<file path="src/rtl/mem_port_arbiter_pkg.sv">
// Shared types for the memory port arbiter: FSM states, port owner and the latched
// memory-side request fields, plus the conflict-resolution helper.
package mem_port_arbiter_pkg;

  typedef enum logic [1:0] {
    StIdle = 2'd0,
    StReq  = 2'd1,
    StWait = 2'd2
  } state_e;

  typedef enum logic {
    OwnIf  = 1'b0,
    OwnLsu = 1'b1
  } owner_e;

  localparam logic [3:0] IfBe = 4'hF;

  typedef struct packed {
    logic        we;
    logic [3:0]  be;
    logic [31:0] addr;
    logic [31:0] wdata;
  } mem_fields_t;

  localparam mem_fields_t MemFieldsReset = '{we: 1'b0, be: 4'h0, addr: 32'h0, wdata: 32'h0};

  // On a conflict, fixed priority picks the LSU; round-robin picks whoever was not
  // granted last.
  function automatic owner_e arb_pick(input logic   if_req,
                                      input logic   lsu_req,
                                      input logic   lsu_prio,
                                      input owner_e last_grant);
    owner_e win;
    if (if_req && lsu_req) begin
      if (lsu_prio) begin
        win = OwnLsu;
      end else begin
        win = (last_grant == OwnIf) ? OwnLsu : OwnIf;
      end
    end else if (lsu_req) begin
      win = OwnLsu;
    end else begin
      win = OwnIf;
    end
    return win;
  endfunction

endpackage

</file>
<file path="src/rtl/mem_port_arbiter.sv">
// Arbitrates the fetch and LSU request ports onto one memory port with at most one
// transaction outstanding; fetch responses can be discarded by a pipeline flush.
module mem_port_arbiter
  import mem_port_arbiter_pkg::*;
#(
  parameter int unsigned LSU_PRIO = 1
) (
  input  logic        clk,
  input  logic        rst_i,

  input  logic        if_en_i,
  input  logic [31:0] if_addr_i,
  output logic [31:0] if_data_o,
  output logic        if_valid_o,

  input  logic        lsu_en_i,
  input  logic        lsu_we_i,
  input  logic [3:0]  lsu_be_i,
  input  logic [31:0] lsu_addr_i,
  input  logic [31:0] lsu_wdata_i,
  output logic [31:0] lsu_rdata_o,
  output logic        lsu_valid_o,

  input  logic        flush_i,

  output logic        mem_req_o,
  output logic        mem_we_o,
  output logic [3:0]  mem_be_o,
  output logic [31:0] mem_addr_o,
  output logic [31:0] mem_wdata_o,
  input  logic        mem_gnt_i,
  input  logic        mem_rvalid_i,
  input  logic [31:0] mem_rdata_i
);

  localparam logic LsuPrio = (LSU_PRIO != 0);

  state_e      state_q, state_d;
  owner_e      owner_q, owner_d;
  owner_e      last_q, last_d;
  logic        drop_q, drop_d;
  mem_fields_t fields_q, fields_d;

  logic        grant;
  logic        if_cand;
  logic        lsu_cand;
  owner_e      win;

  always_comb begin
    state_d     = state_q;
    owner_d     = owner_q;
    last_d      = last_q;
    drop_d      = drop_q;
    fields_d    = fields_q;
    if_valid_o  = 1'b0;
    if_data_o   = 32'h0;
    lsu_valid_o = 1'b0;
    lsu_rdata_o = 32'h0;
    grant       = 1'b0;
    if_cand     = if_en_i;
    lsu_cand    = lsu_en_i;
    win         = OwnIf;

    unique case (state_q)
      StIdle: begin
        grant = if_en_i || lsu_en_i;
      end
      StReq: begin
        if (flush_i && (owner_q == OwnIf)) begin
          drop_d = 1'b1;
        end
        if (mem_gnt_i) begin
          state_d = StWait;
        end
      end
      StWait: begin
        if (mem_rvalid_i) begin
          // The requester just served still holds en this cycle; keep it out of the race.
          if (owner_q == OwnIf) begin
            if (!drop_q && !flush_i) begin
              if_valid_o = 1'b1;
              if_data_o  = mem_rdata_i;
            end
            if_cand = 1'b0;
          end else begin
            lsu_valid_o = 1'b1;
            lsu_rdata_o = mem_rdata_i;
            lsu_cand    = 1'b0;
          end
          drop_d  = 1'b0;
          state_d = StIdle;
          grant   = if_cand || lsu_cand;
        end else if (flush_i && (owner_q == OwnIf)) begin
          drop_d = 1'b1;
        end
      end
      default: begin
        state_d = StIdle;
      end
    endcase

    if (grant) begin
      win     = arb_pick(if_cand, lsu_cand, LsuPrio, last_q);
      owner_d = win;
      last_d  = win;
      state_d = StReq;
      drop_d  = 1'b0;
      if (win == OwnLsu) begin
        fields_d = '{we: lsu_we_i, be: lsu_be_i, addr: lsu_addr_i, wdata: lsu_wdata_i};
      end else begin
        fields_d = '{we: 1'b0, be: IfBe, addr: if_addr_i, wdata: 32'h0};
      end
    end
  end

  always_ff @(posedge clk) begin
    if (rst_i) begin
      state_q  <= StIdle;
      owner_q  <= OwnIf;
      last_q   <= OwnIf;
      drop_q   <= 1'b0;
      fields_q <= MemFieldsReset;
    end else begin
      state_q  <= state_d;
      owner_q  <= owner_d;
      last_q   <= last_d;
      drop_q   <= drop_d;
      fields_q <= fields_d;
    end
  end

  assign mem_req_o   = (state_q == StReq);
  assign mem_we_o    = fields_q.we;
  assign mem_be_o    = fields_q.be;
  assign mem_addr_o  = fields_q.addr;
  assign mem_wdata_o = fields_q.wdata;

endmodule
</file>
<file path="config.mk">
export PLATFORM = asap7
export DESIGN_NAME = mem_port_arbiter
export DESIGN_NICKNAME = d
export VERILOG_FILES = /design/src/rtl/mem_port_arbiter_pkg.sv /design/src/rtl/mem_port_arbiter.sv
export SDC_FILE = /design/constraint.sdc
export NUM_CORES = 1
export LEC_CHECK = 0
export BUFFER_PORTS_ARGS = -buffer_cell BUFx3_ASAP7_75t_R
export CAP_MARGIN = 20
export CORE_UTILIZATION = 45
export CORNER = WC
export CTS_CLUSTER_DIAMETER = 50
export CTS_CLUSTER_SIZE = 28
export DETAILED_ROUTE_END_ITERATION = 10
export GPL_TIMING_DRIVEN = 0
export PLACE_DENSITY_LB_ADDON = 0.2
export SYNTH_ARGS = -nofsm -noshare
export SYNTH_HDL_FRONTEND = slang
export SYNTH_SLANG_ARGS = --single-unit
</file>
<file path="constraint.sdc">
# times in ps, capacitances in fF
create_clock -name clk -period 947 [get_ports clk]
set_input_delay 189.4 -clock clk [delete_from_list [all_inputs] [get_ports clk]]
set_output_delay 189.4 -clock clk [all_outputs]
set_load 0.5 [all_outputs]
</file>
## Word-level counts from Yosys, hierarchy flattened

Cells that the tools add are included.

- Equality and inequality tests: 7
- Multiplexer cells: 37
- Bitwise logic cells: 2
- Reductions and logical operators: 12

Operators by type and width:

| kind | count |
|---|---|
| two-way mux 32 bit | 7 |
| two-way mux 69 bit | 1 |
| two-way mux 1 bit | 24 |
| case mux 2 bit (3 select lines) | 1 |
| AND reduction 3 bit | 2 |
| two-way mux 2 bit | 2 |
| inequality test 2 bit, second input constant | 2 |
| case mux 1 bit (2 select lines) | 2 |
| logical AND 1 bit | 3 |
| inequality test 3 x 1 -> 1 bit, second input constant | 1 |
| inequality test 3 bit, second input constant | 1 |
| == test 2 x 1 -> 1 bit, second input constant | 1 |
| == test 2 bit, second input constant | 1 |
| zero test 1 bit | 2 |
| zero test 2 bit | 1 |
| logical OR 1 bit | 2 |
| inequality test 2 x 1 -> 1 bit, second input constant | 1 |
| inverter 1 bit | 2 |
| nonzero test 2 bit | 1 |
| OR reduction 2 bit | 1 |

- Register bits: 73
- Input bits: 140
- Output and inout port bits: 136
- Logic and storage cells: 66

## Longest topological paths before layout

Gate-level depths: netlist of the first run.

- Depth in word-level cells: 9
- Gate-level depth with buffers: 8
- Mapped depth without buffers: 5

## Least setup slack after synthesis of the first run

No wires, ideal clock.

- Path type: input -> output
- Start: in mem_rvalid_i
- End: out lsu_rdata_o[10]
- Data arrival time: 417.4 ps
- Data required time: 757.6 ps
- Path slack: 340.2 ps
- Stages: 6
- Path buffers: 2
- Cell sequence: INVx1 -> OR4x1 -> BUFx3 -> INVx1 -> BUFx2 -> AND2x2

- Longest elaborated chain between the ends: 2

Ends and longest elaborated chain:

| what | line | text |
|---|---|---|
| start, declared | mem_port_arbiter.sv:32 | `input logic mem_rvalid_i,` |
| two-way mux 32 bit | mem_port_arbiter.sv:77 | `if (mem_rvalid_i) begin` |
| two-way mux 32 bit | mem_port_arbiter.sv:64 | `unique case (state_q)` |
| end, declared | mem_port_arbiter.sv:21 | `output logic [31:0] lsu_rdata_o,` |

Every way passes these cells.

## Worst setup path in the final report of the first run

- Start: reg state_q[0]
- End: out lsu_rdata_o[3]

- Longest elaborated chain between the ends: 2

Ends and longest elaborated chain:

| what | line | text |
|---|---|---|
| start, declared | mem_port_arbiter.sv:38 | `state_e state_q, state_d;` |
| start signal, assigned | mem_port_arbiter.sv:118 | `state_q <= StIdle;` |
| start signal, assigned | mem_port_arbiter.sv:124 | `state_q <= state_d;` |
| == test 2 bit | mem_port_arbiter.sv:64 |  |
| two-way mux 32 bit | mem_port_arbiter.sv:64 |  |

Every way passes these cells.

==> flow_metrics.py, run 1 <==
metrics = {
    "cts": {
        "cts_resized": 0,
        "numCtsBuffers": 9,
        "cts_hold_buf": 0,
        "cts_sinks": 73,
        "cts_tree": "built",
        "clk_path_buf_depth": 2,
        "cts_root_buf": "BUFx4",
        "clock_latency_ps": 91,
        "cts_setup_buffers": 0,
        "htree_num_levels": 3,
        "clk_pin_slew_ps": 36,
    },
    "worst_setup_path": {
        "cp.required_ps": 758,
        "crit_fanout": 10,
        "reg2regPathDepth": 7,
        "cp-end-kind": "output pin",
        "crit_top_cell": "BUFx3",
        "r2r_end": "mem_addr_o[4]",
        "crit_slowest_cell": "DFFHQNx1",
        "critPathKind": "reg2out",
        "cp.arrival_ps": 515,
        "crit_path_start_kind": "flop",
        "r2r-start": "state_q[0]",
        "worstSetupStartpoint": "state_q[0]",
        "path_cells": "INVx2, OR4x1, BUFx3, INVx1, BUFx2, AND2x2, BUFx3",
        "crit_end": "lsu_rdata_o[3]",
        "max_stage_delay_ps": 123,
        "r2r_slack_ps": 500,
    },
    "placed_design": {
        "dp.final_hpwl_um": 1440,
        "gp_congestion": 0.576,
        "io_buffer_count": 274,
    },
    "drt": {
        "wl_per_cell_um": 1.92,
        "wl_um": 1710,
        "wl_m2_um": 615,
        "viasPerCell": 6.16,
        "ant_nets": 0,
        "wl_m3_um": 722,
        "vias": 5501,
        "drc": 0,
        "drt_iter0_drc": 38,
        "wl_m4_um": 215,
        "dr.pass1.iters": 3,
    },
    "synthesis": {
        "synth_seq_area_share_pct": 36.2,
        "synth-main-ff-cell": "DFFHQNx1",
        "ys_types": 20,
        "synth_top_area_share_pct": 36.2,
        "syn-num-nets": 659,
        "ys_seq_elements": 73,
        "syn_area_sq_um": 58.8,
        "netlist.top_cell.by_area": "DFFHQNx1",
        "yosys-top-cells-area": "DFFHQNx1 (36%), OA21x2 (17%), AND2x2 (15%)",
        "synth.avg_cell_area_sq_um": 0.113,
        "async_flop_share_pct": 0,
        "synthTopCellsByCount": "AND2x2 (100), OA21x2 (100), INVx1 (76), DFFHQNx1 (73), AND3x1 (68)",
        "yosys_warnings": 1,
        "synthCells": 519,
    },
    "timing": {
        "setup_viol": 0,
        "hold_viol_final": 0,
        "period_minus_slack_ps": 704,
        "period_share_pct": 74.3,
        "fin_skew_ps": 5.99,
        "clock.fmax_ghz": 1.42,
        "rsz0062_at_grt": "false",
        "maxSlewHeadroom_pct": 67.2,
        "slew_violations": 0,
        "fin_tns_setup_ps": 0,
        "worst_slew_pin_slew_ps": 105,
    },
    "cells_and_area": {
        "fill_cells": 756,
        "layout-drive-gt1-share_pct": 67.4,
        "diodes": 0,
        "multiInputGateArea_sq_um": 30.0,
        "areaGrowthSynthToFinish_pct": 48.3,
        "layout.nets": 944,
        "seq_area_sq_um": 21.3,
    },
    "floorplan": {
        "core_sq_um": 129,
        "initial_utilization_pct": 45.5,
        "std_cell_rows": 42,
        "dieArea_sq_um": 180,
        "die_x_um": 13.4,
        "io_pins": 276,
        "die_y_um": 13.4,
    },
    "run_status": {
        "status": "finished, final reports clean",
    },
    "run": {
        "maxCapViolations": 0,
    },
    "min_path": {
        "holdCritPathClass": "in2reg",
    },
    "power_and_ir_drop": {
        "total_power_uw": 192,
        "ir_drop_v": 0.000822,
        "p_leak_nw": 1460,
        "power.density_nw_per_um2": 2200,
    },
    "global_routing": {
        "grt_max_degree": 13,
        "track_usage_pct": 11.5,
        "grt_pass1_wl_um": 2680,
        "grt_pass1_vias": 5588,
        "grt-ovfl-total": 0,
    },
}
-- cells in the final DEF (no fill, tap or decap), types with 2 or more instances in the layout --
master / synthesis / routed
BUFx2: 26 / 27
BUFx4: 0 / 9
BUFx3: 15 / 289
OA211x2: 6 / 6
AO21x1: 33 / 33
AND2x2: 100 / 100
INVx1: 76 / 76
INVx3: 0 / 3
BUFx6f: 6 / 6
OA21x2: 100 / 100
AOI21x1: 2 / 2
AND3x1: 68 / 68
OR3x1: 6 / 6
DFFHQNx1: 73 / 73
-- power by group --
part           total (mW)  switching [mW]  internal (mW)  leakage (nW)
combinational      0.0560          0.0210         0.0338          1220
sequential         0.0819         0.00197         0.0797           201
clock              0.0537          0.0253         0.0284          35.0
-- how the worst min path moves through the flow --
stage	from	endpoint	slack, ps	depth (start not counted)
global placement	drop_q	drop_q	103	2
detailed placement	drop_q	drop_q	105	2
CTS	drop_q	drop_q	105	2
finish	rst_i	state_q[0]	106	2
floorplan	drop_q	drop_q	100	2
global route	rst_i	state_q[0]	102	2
-- worst max-delay path: cells and delay by family, from the launching register on --
kind / cells / cell delay [ps]
buffers and inverters: 5 / 198
flip-flops: 1 / 123
AND/OR/NAND/NOR: 2 / 98
-- flip-flops by register name, summed over array words and instances (netlist names) --
name	flops
drop_q	1
mem_addr_o	32
mem_be_o	4
mem_wdata_o	32
mem_we_o	1
owner_q	1
state_q	2
-- area by class of cell --
cell class | instances | share of cell area (%)
repair buffers | 274 | 27.5
inverters | 77 | 3.88
multi-input cells | 322 | 34.5
flip-flops and latches | 73 | 24.4
well taps | 84 | 2.81
clock buffers | 13 | 2.01
plain buffers | 47 | 4.68
clock inverters | 3 | 0.251
-- per-layer routing --
metal  GRT usage, %  part of all wire, %
M6                0                    0
M3             21.3                   42
M2             23.8                   36
M4             6.30                   13
M5             5.61                  9.3
M7                0                    0
-- cell families (layout without fill, tap and decap cells) --
logic type	Yosys count	count (layout)	synth area share (%)
and+or+nand+nor	179	179	26.8
DFF	73	73	36.2
buffers and inverters	124	414	12.7
AOI/OAI and AO/OA	143	143	24.3
-- through the flow --
stage                     setup WS (ps)  hold WS [ps]  instances  utilization (%)  area [sq um]
after floorplan                     340          99.6        519                -          58.8
after global placement              260           103        877             66.0          85.2
after detailed placement            257           105        877             66.0          85.2
after CTS                           241           105        893             67.5          87.2
after global routing                222           102        893             67.5          87.2
final                               243           106        893             67.5          87.2
Power figures use the tool's default switching activity.
==> inputs of run 2 (changes only) <==
- clock period: 947 -> 650 ps (I/O delays scaled with it)
==> flow_metrics.py, run 2 (synthesized netlist as in run 1, its figures left out) <==
metrics = {
    "placed_design": {
        "dp.final_hpwl_um": 1440,
        "dpl.cell_count": 877,
        "io_buffer_count": 274,
        "gp_congestion": 0.576,
    },
    "worst_setup_path": {
        "cp.arrival_ps": 508,
        "crit_fanout": 10,
        "path_buf_inv": 5,
        "reg2regPathDepth": 7,
        "crit_family": "buffers and inverters",
        "path_cells": "INVx2, OR4x1, BUFx3, INVx1, BUFx2, AND2x2, BUFx3",
        "crit_slowest_cell": "DFFHQNx1",
        "cp.depth": 7,
        "crit_top_cell": "BUFx3",
        "critPathKind": "reg2out",
        "cp-end-kind": "output pin",
        "max_stage_delay_ps": 118,
        "crit_path_start_kind": "flop",
        "worstSetupStartpoint": "state_q[0]",
        "cp.required_ps": 520,
        "r2r-start": "state_q[0]",
    },
    "cells_and_area": {
        "layout.nets": 946,
        "diodes": 0,
        "areaGrowthSynthToFinish_pct": 48.5,
        "final_cell_mix": "BUFx3 (289), AND2x2 (100), OA21x2 (100), INVx1 (76), DFFHQNx1 (73)",
        "stdcell_count": 895,
        "layout-drive-gt1-share_pct": 67.4,
        "final_common_cell": "BUFx3",
        "fin_util_pct": 67.6,
    },
    "cts": {
        "cts_hold_buf": 0,
        "numCtsBuffers": 9,
        "cts_root_buf": "BUFx4",
        "cts_tree": "built",
        "clk_path_buf_depth": 2,
        "clk_pin_slew_ps": 36,
        "clock_latency_ps": 92,
        "htree_num_levels": 3,
        "cts_sinks": 73,
    },
    "timing": {
        "clock.fmax_ghz": 1.57,
        "worst_slew_pin_slew_ps": 95.1,
        "hold_ws_ps": 46.5,
        "fin_skew_ps": 6.01,
        "period_minus_slack_ps": 638,
        "fin_tns_setup_ps": 0,
        "period_share_pct": 98.2,
        "rsz0062_at_grt": "true",
        "setup_viol": 0,
        "hold_viol_final": 0,
        "slew_violations": 0,
        "maxSlewHeadroom_pct": 70.3,
    },
    "global_routing": {
        "grt-ovfl-total": 0,
        "grt_pass1_wl_um": 2680,
        "track_usage_pct": 11.5,
        "grt_max_degree": 13,
        "grt_pass1_vias": 5588,
    },
    "min_path": {
        "min-delay-start": "rst_i",
        "hold_depth": 2,
        "holdCritPathClass": "in2reg",
    },
    "floorplan": {
        "die_x_um": 13.4,
        "std_cell_rows": 42,
        "io_pins": 276,
        "core_sq_um": 129,
        "dieArea_sq_um": 180,
        "initial_utilization_pct": 45.5,
        "die_y_um": 13.4,
    },
    "drt": {
        "viasPerCell": 6.14,
        "dr.pass1.iters": 4,
        "vias": 5493,
        "drc": 0,
        "ant_nets": 0,
        "wl_um": 1710,
        "wl_per_cell_um": 1.91,
        "drt_iter0_drc": 45,
    },
    "power_and_ir_drop": {
        "clkPwrFrac_pct": 28.1,
        "power_frac_seq_pct": 42.8,
        "power.density_nw_per_um2": 3190,
        "p_switching_uw": 70.2,
        "p_sw_share_pct": 25.2,
        "ir_drop_v": 0.00119,
        "internal-power_uw": 207,
        "total_power_uw": 279,
        "power_frac_comb_pct": 29.1,
        "p_leak_nw": 1460,
    },
    "run": {
        "maxCapViolations": 0,
    },
    "run_status": {
        "status": "finished, final reports clean",
    },
}
run 2: cell count changes in the layout (fill, tap and decap cells not counted):
cell / delta
BUFx2: +2
run 2: worst paths after layout:
path | end | slack (ps)
max | lsu_rdata_o[3] | 12
min | state_q[0] | 46
max reg2reg | mem_addr_o[4] | 210
min reg2reg | drop_q | 106
run 2: worst register-to-register path: stages, from the launching register on:
cell      delay, ps
DFFHQNx1        118
INVx2            32
OR4x1            59
BUFx3            43
NAND2x2          44
BUFx3            52
AO21x1           41
OA21x2           33
run 2: final cells by class:
cell class | instances | area, sq um
fillers | 756 | 41.9
inverters | 77 | 3.38
clock buffers | 13 | 1.75
well taps | 84 | 2.45
plain buffers | 47 | 4.08
flip-flops and latches | 73 | 21.3
multi-input cells | 322 | 30.0
repair buffers | 276 | 24.1
clock inverters | 3 | 0.219
run 2: timing repair:
item	in CTS	in global routing
setup buffers	0	2
setup endpoints to repair	0	58
resized for setup	0	0
run 2: per-layer routing:
| metal | track usage (%) | wire [um] | up-vias | part of all wire (%) |
|---|---|---|---|---|
| M7 | 0 | 0 | - | 0 |
| M6 | 0 | 0 | 0 | 0 |
| M5 | 5.61 | 158 | 0 | 9.3 |
| M4 | 6.30 | 218 | 169 | 13 |
| M3 | 21.3 | 726 | 453 | 43 |
| M2 | 23.8 | 605 | 2632 | 35 |
| M1 | - | - | 2239 | - |
run 2: power groups by stage:
stage | clock (mW) | combinational (mW) | sequential (mW)
6_report | 0.0783 | 0.0812 | 0.119
5_1_grt | 0.0821 | 0.0855 | 0.120
4_1_cts | 0.0790 | 0.0816 | 0.119
3_5_place_dp | 0 | 0.0812 | 0.123
3_3_place_gp | 0 | 0.0805 | 0.123
2_1_floorplan | 0 | 0.0466 | 0.123
run 2: per-stage QoR:
step / worst slack, ps / cell area, sq um
floorplan: 162 / 58.8
global placement: 81.8 / 85.2
detailed placement: 79.2 / 85.2
CTS: 3.85 / 87.2
global route: -10.0 / 87.3
finish: 11.7 / 87.3
==> inputs of run 3 (changes only) <==
- CORE_UTILIZATION: 45 -> 46
==> flow_metrics.py, run 3 (synthesized netlist as in run 1, its figures left out) <==
metrics = {
    "worst_setup_path": {
        "r2r-start": "state_q[1]",
        "cp.arrival_ps": 501,
        "path_buf_inv": 5,
        "cp-end-kind": "output pin",
        "crit_top_cell": "BUFx3",
        "crit_slowest_cell": "DFFHQNx1",
        "r2r_end": "mem_addr_o[3]",
        "reg2regPathDepth": 9,
        "crit_path_start_kind": "flop",
        "crit_fanout": 10,
        "r2r_slack_ps": 201,
        "max_stage_delay_ps": 100,
        "path_cells": "BUFx3, OR4x1, BUFx3, INVx1, BUFx2, AND2x2, BUFx3",
        "cp.required_ps": 520,
        "critPathKind": "reg2out",
        "crit_family": "buffers and inverters",
    },
    "drt": {
        "vias": 5610,
        "drt_iter0_drc": 88,
        "dr.pass1.iters": 3,
        "ant_nets": 0,
        "drc": 0,
        "wl_m2_um": 610,
        "viasPerCell": 6.26,
        "wl_m3_um": 748,
        "wl_m4_um": 214,
        "wl_per_cell_um": 1.92,
        "wl_um": 1720,
    },
    "cts": {
        "clk_path_buf_depth": 2,
        "cts_root_buf": "BUFx4",
        "cts_tree": "built",
        "clock_latency_ps": 93,
        "htree_num_levels": 3,
        "cts_sinks": 73,
        "cts_resized": 0,
        "numCtsBuffers": 9,
        "clk_pin_slew_ps": 36,
    },
    "global_routing": {
        "grt-ovfl-total": 0,
        "grt_pass1_vias": 5589,
        "track_usage_pct": 11.6,
        "grt_pass1_wl_um": 2670,
        "grt_max_degree": 13,
    },
    "floorplan": {
        "die_x_um": 13.3,
        "dieArea_sq_um": 177,
        "io_pins": 276,
        "initial_utilization_pct": 47.3,
        "die_y_um": 13.3,
        "std_cell_rows": 41,
        "core_sq_um": 124,
    },
    "placed_design": {
        "dpl-instance-area_sq_um": 85.2,
        "gp_congestion": 0.543,
        "dp.final_hpwl_um": 1430,
        "io_buffer_count": 274,
    },
    "min_path": {
        "holdCritPathClass": "in2reg",
        "hold_depth": 2,
        "min_to": "state_q[0]",
        "min-delay-start": "rst_i",
    },
    "power_and_ir_drop": {
        "p_leak_nw": 1450,
        "total_power_uw": 265,
        "power.density_nw_per_um2": 3040,
        "ir_drop_v": 0.00171,
        "internal-power_uw": 193,
        "clkPwrFrac_pct": 24.2,
        "power_frac_seq_pct": 45.0,
        "p_sw_share_pct": 26.6,
        "p_switching_uw": 70.5,
        "power_frac_comb_pct": 30.8,
    },
    "cells_and_area": {
        "areaGrowthSynthToFinish_pct": 48.1,
        "diodes": 0,
        "final_cell_mix": "BUFx3 (290), AND2x2 (100), OA21x2 (100), INVx1 (76), DFFHQNx1 (73)",
        "layout.nets": 949,
        "fin_area_sq_um": 87.1,
        "final_common_cell": "BUFx3",
        "layout-drive-gt1-share_pct": 67.6,
    },
    "timing": {
        "fin_tns_setup_ps": 0,
        "setup_viol": 0,
        "clock.fmax_ghz": 1.58,
        "hold_viol_final": 0,
        "maxSlewHeadroom_pct": 72.2,
        "slew_violations": 0,
        "period_share_pct": 97.1,
        "period_minus_slack_ps": 631,
        "fin_skew_ps": 7.37,
        "hold_ws_ps": 48.0,
        "worst_slew_pin_slew_ps": 89.0,
    },
    "run": {
        "maxCapViolations": 0,
    },
    "run_status": {
        "status": "finished, final reports clean",
    },
}
[run 3: routing by layer]
layer  up-vias  GRT usage (%)
M1        2245              -
M2        2742           24.0
M3         451           21.4
M4         170           6.29
M5           2           5.89
M6           0              0
M7           -              0
[run 3: worst max-delay path by stage]
stage,depth (start not counted),endpoint,startpoint,slack [ps]
finish,7,lsu_rdata_o[15],state_q[1],19
global route,7,lsu_rdata_o[19],state_q[1],-2
CTS,7,lsu_rdata_o[7],state_q[0],9
detailed placement,8,lsu_rdata_o[7],mem_rvalid_i,82
global placement,8,lsu_rdata_o[7],mem_rvalid_i,86
floorplan,6,lsu_rdata_o[10],mem_rvalid_i,162
[run 3: repair_timing]
item | 4_1_cts | 5_1_grt
setup buffers | 0 | 5
hold endpoints to repair | 0 | 0
hold buffers | 0 | 0
endpoints found under the setup margin | 0 | 51
[run 3: final cells by class]
class | instances | area (sq um)
plain buffers | 47 | 4.08
clock inverters | 4 | 0.321
fillers | 703 | 37.3
well taps | 82 | 2.39
inverters | 77 | 3.38
multi-input cells | 322 | 30.0
clock buffers | 12 | 1.22
flip-flops and latches | 73 | 21.3
repair buffers | 279 | 24.3
[run 3: power by group through the flow]
stage                     clock (mW)  sequential [mW]  combinational, mW
final                         0.0642            0.119             0.0817
after global routing          0.0686            0.119             0.0857
after CTS                     0.0651            0.119             0.0815
after detailed placement           0            0.123             0.0811
after global placement             0            0.123             0.0804
after floorplan                    0            0.123             0.0466
[run 3: stage by stage]
stage | worst slack (ps) | utilization [%] | std cells
global placement | 85.5 | 68.5 | 875
CTS | 8.97 | 69.7 | 891
detailed placement | 82.4 | 68.5 | 875
global route | -1.53 | 70.0 | 896
floorplan | 162 | - | 519
finish | 18.8 | 70.0 | 896
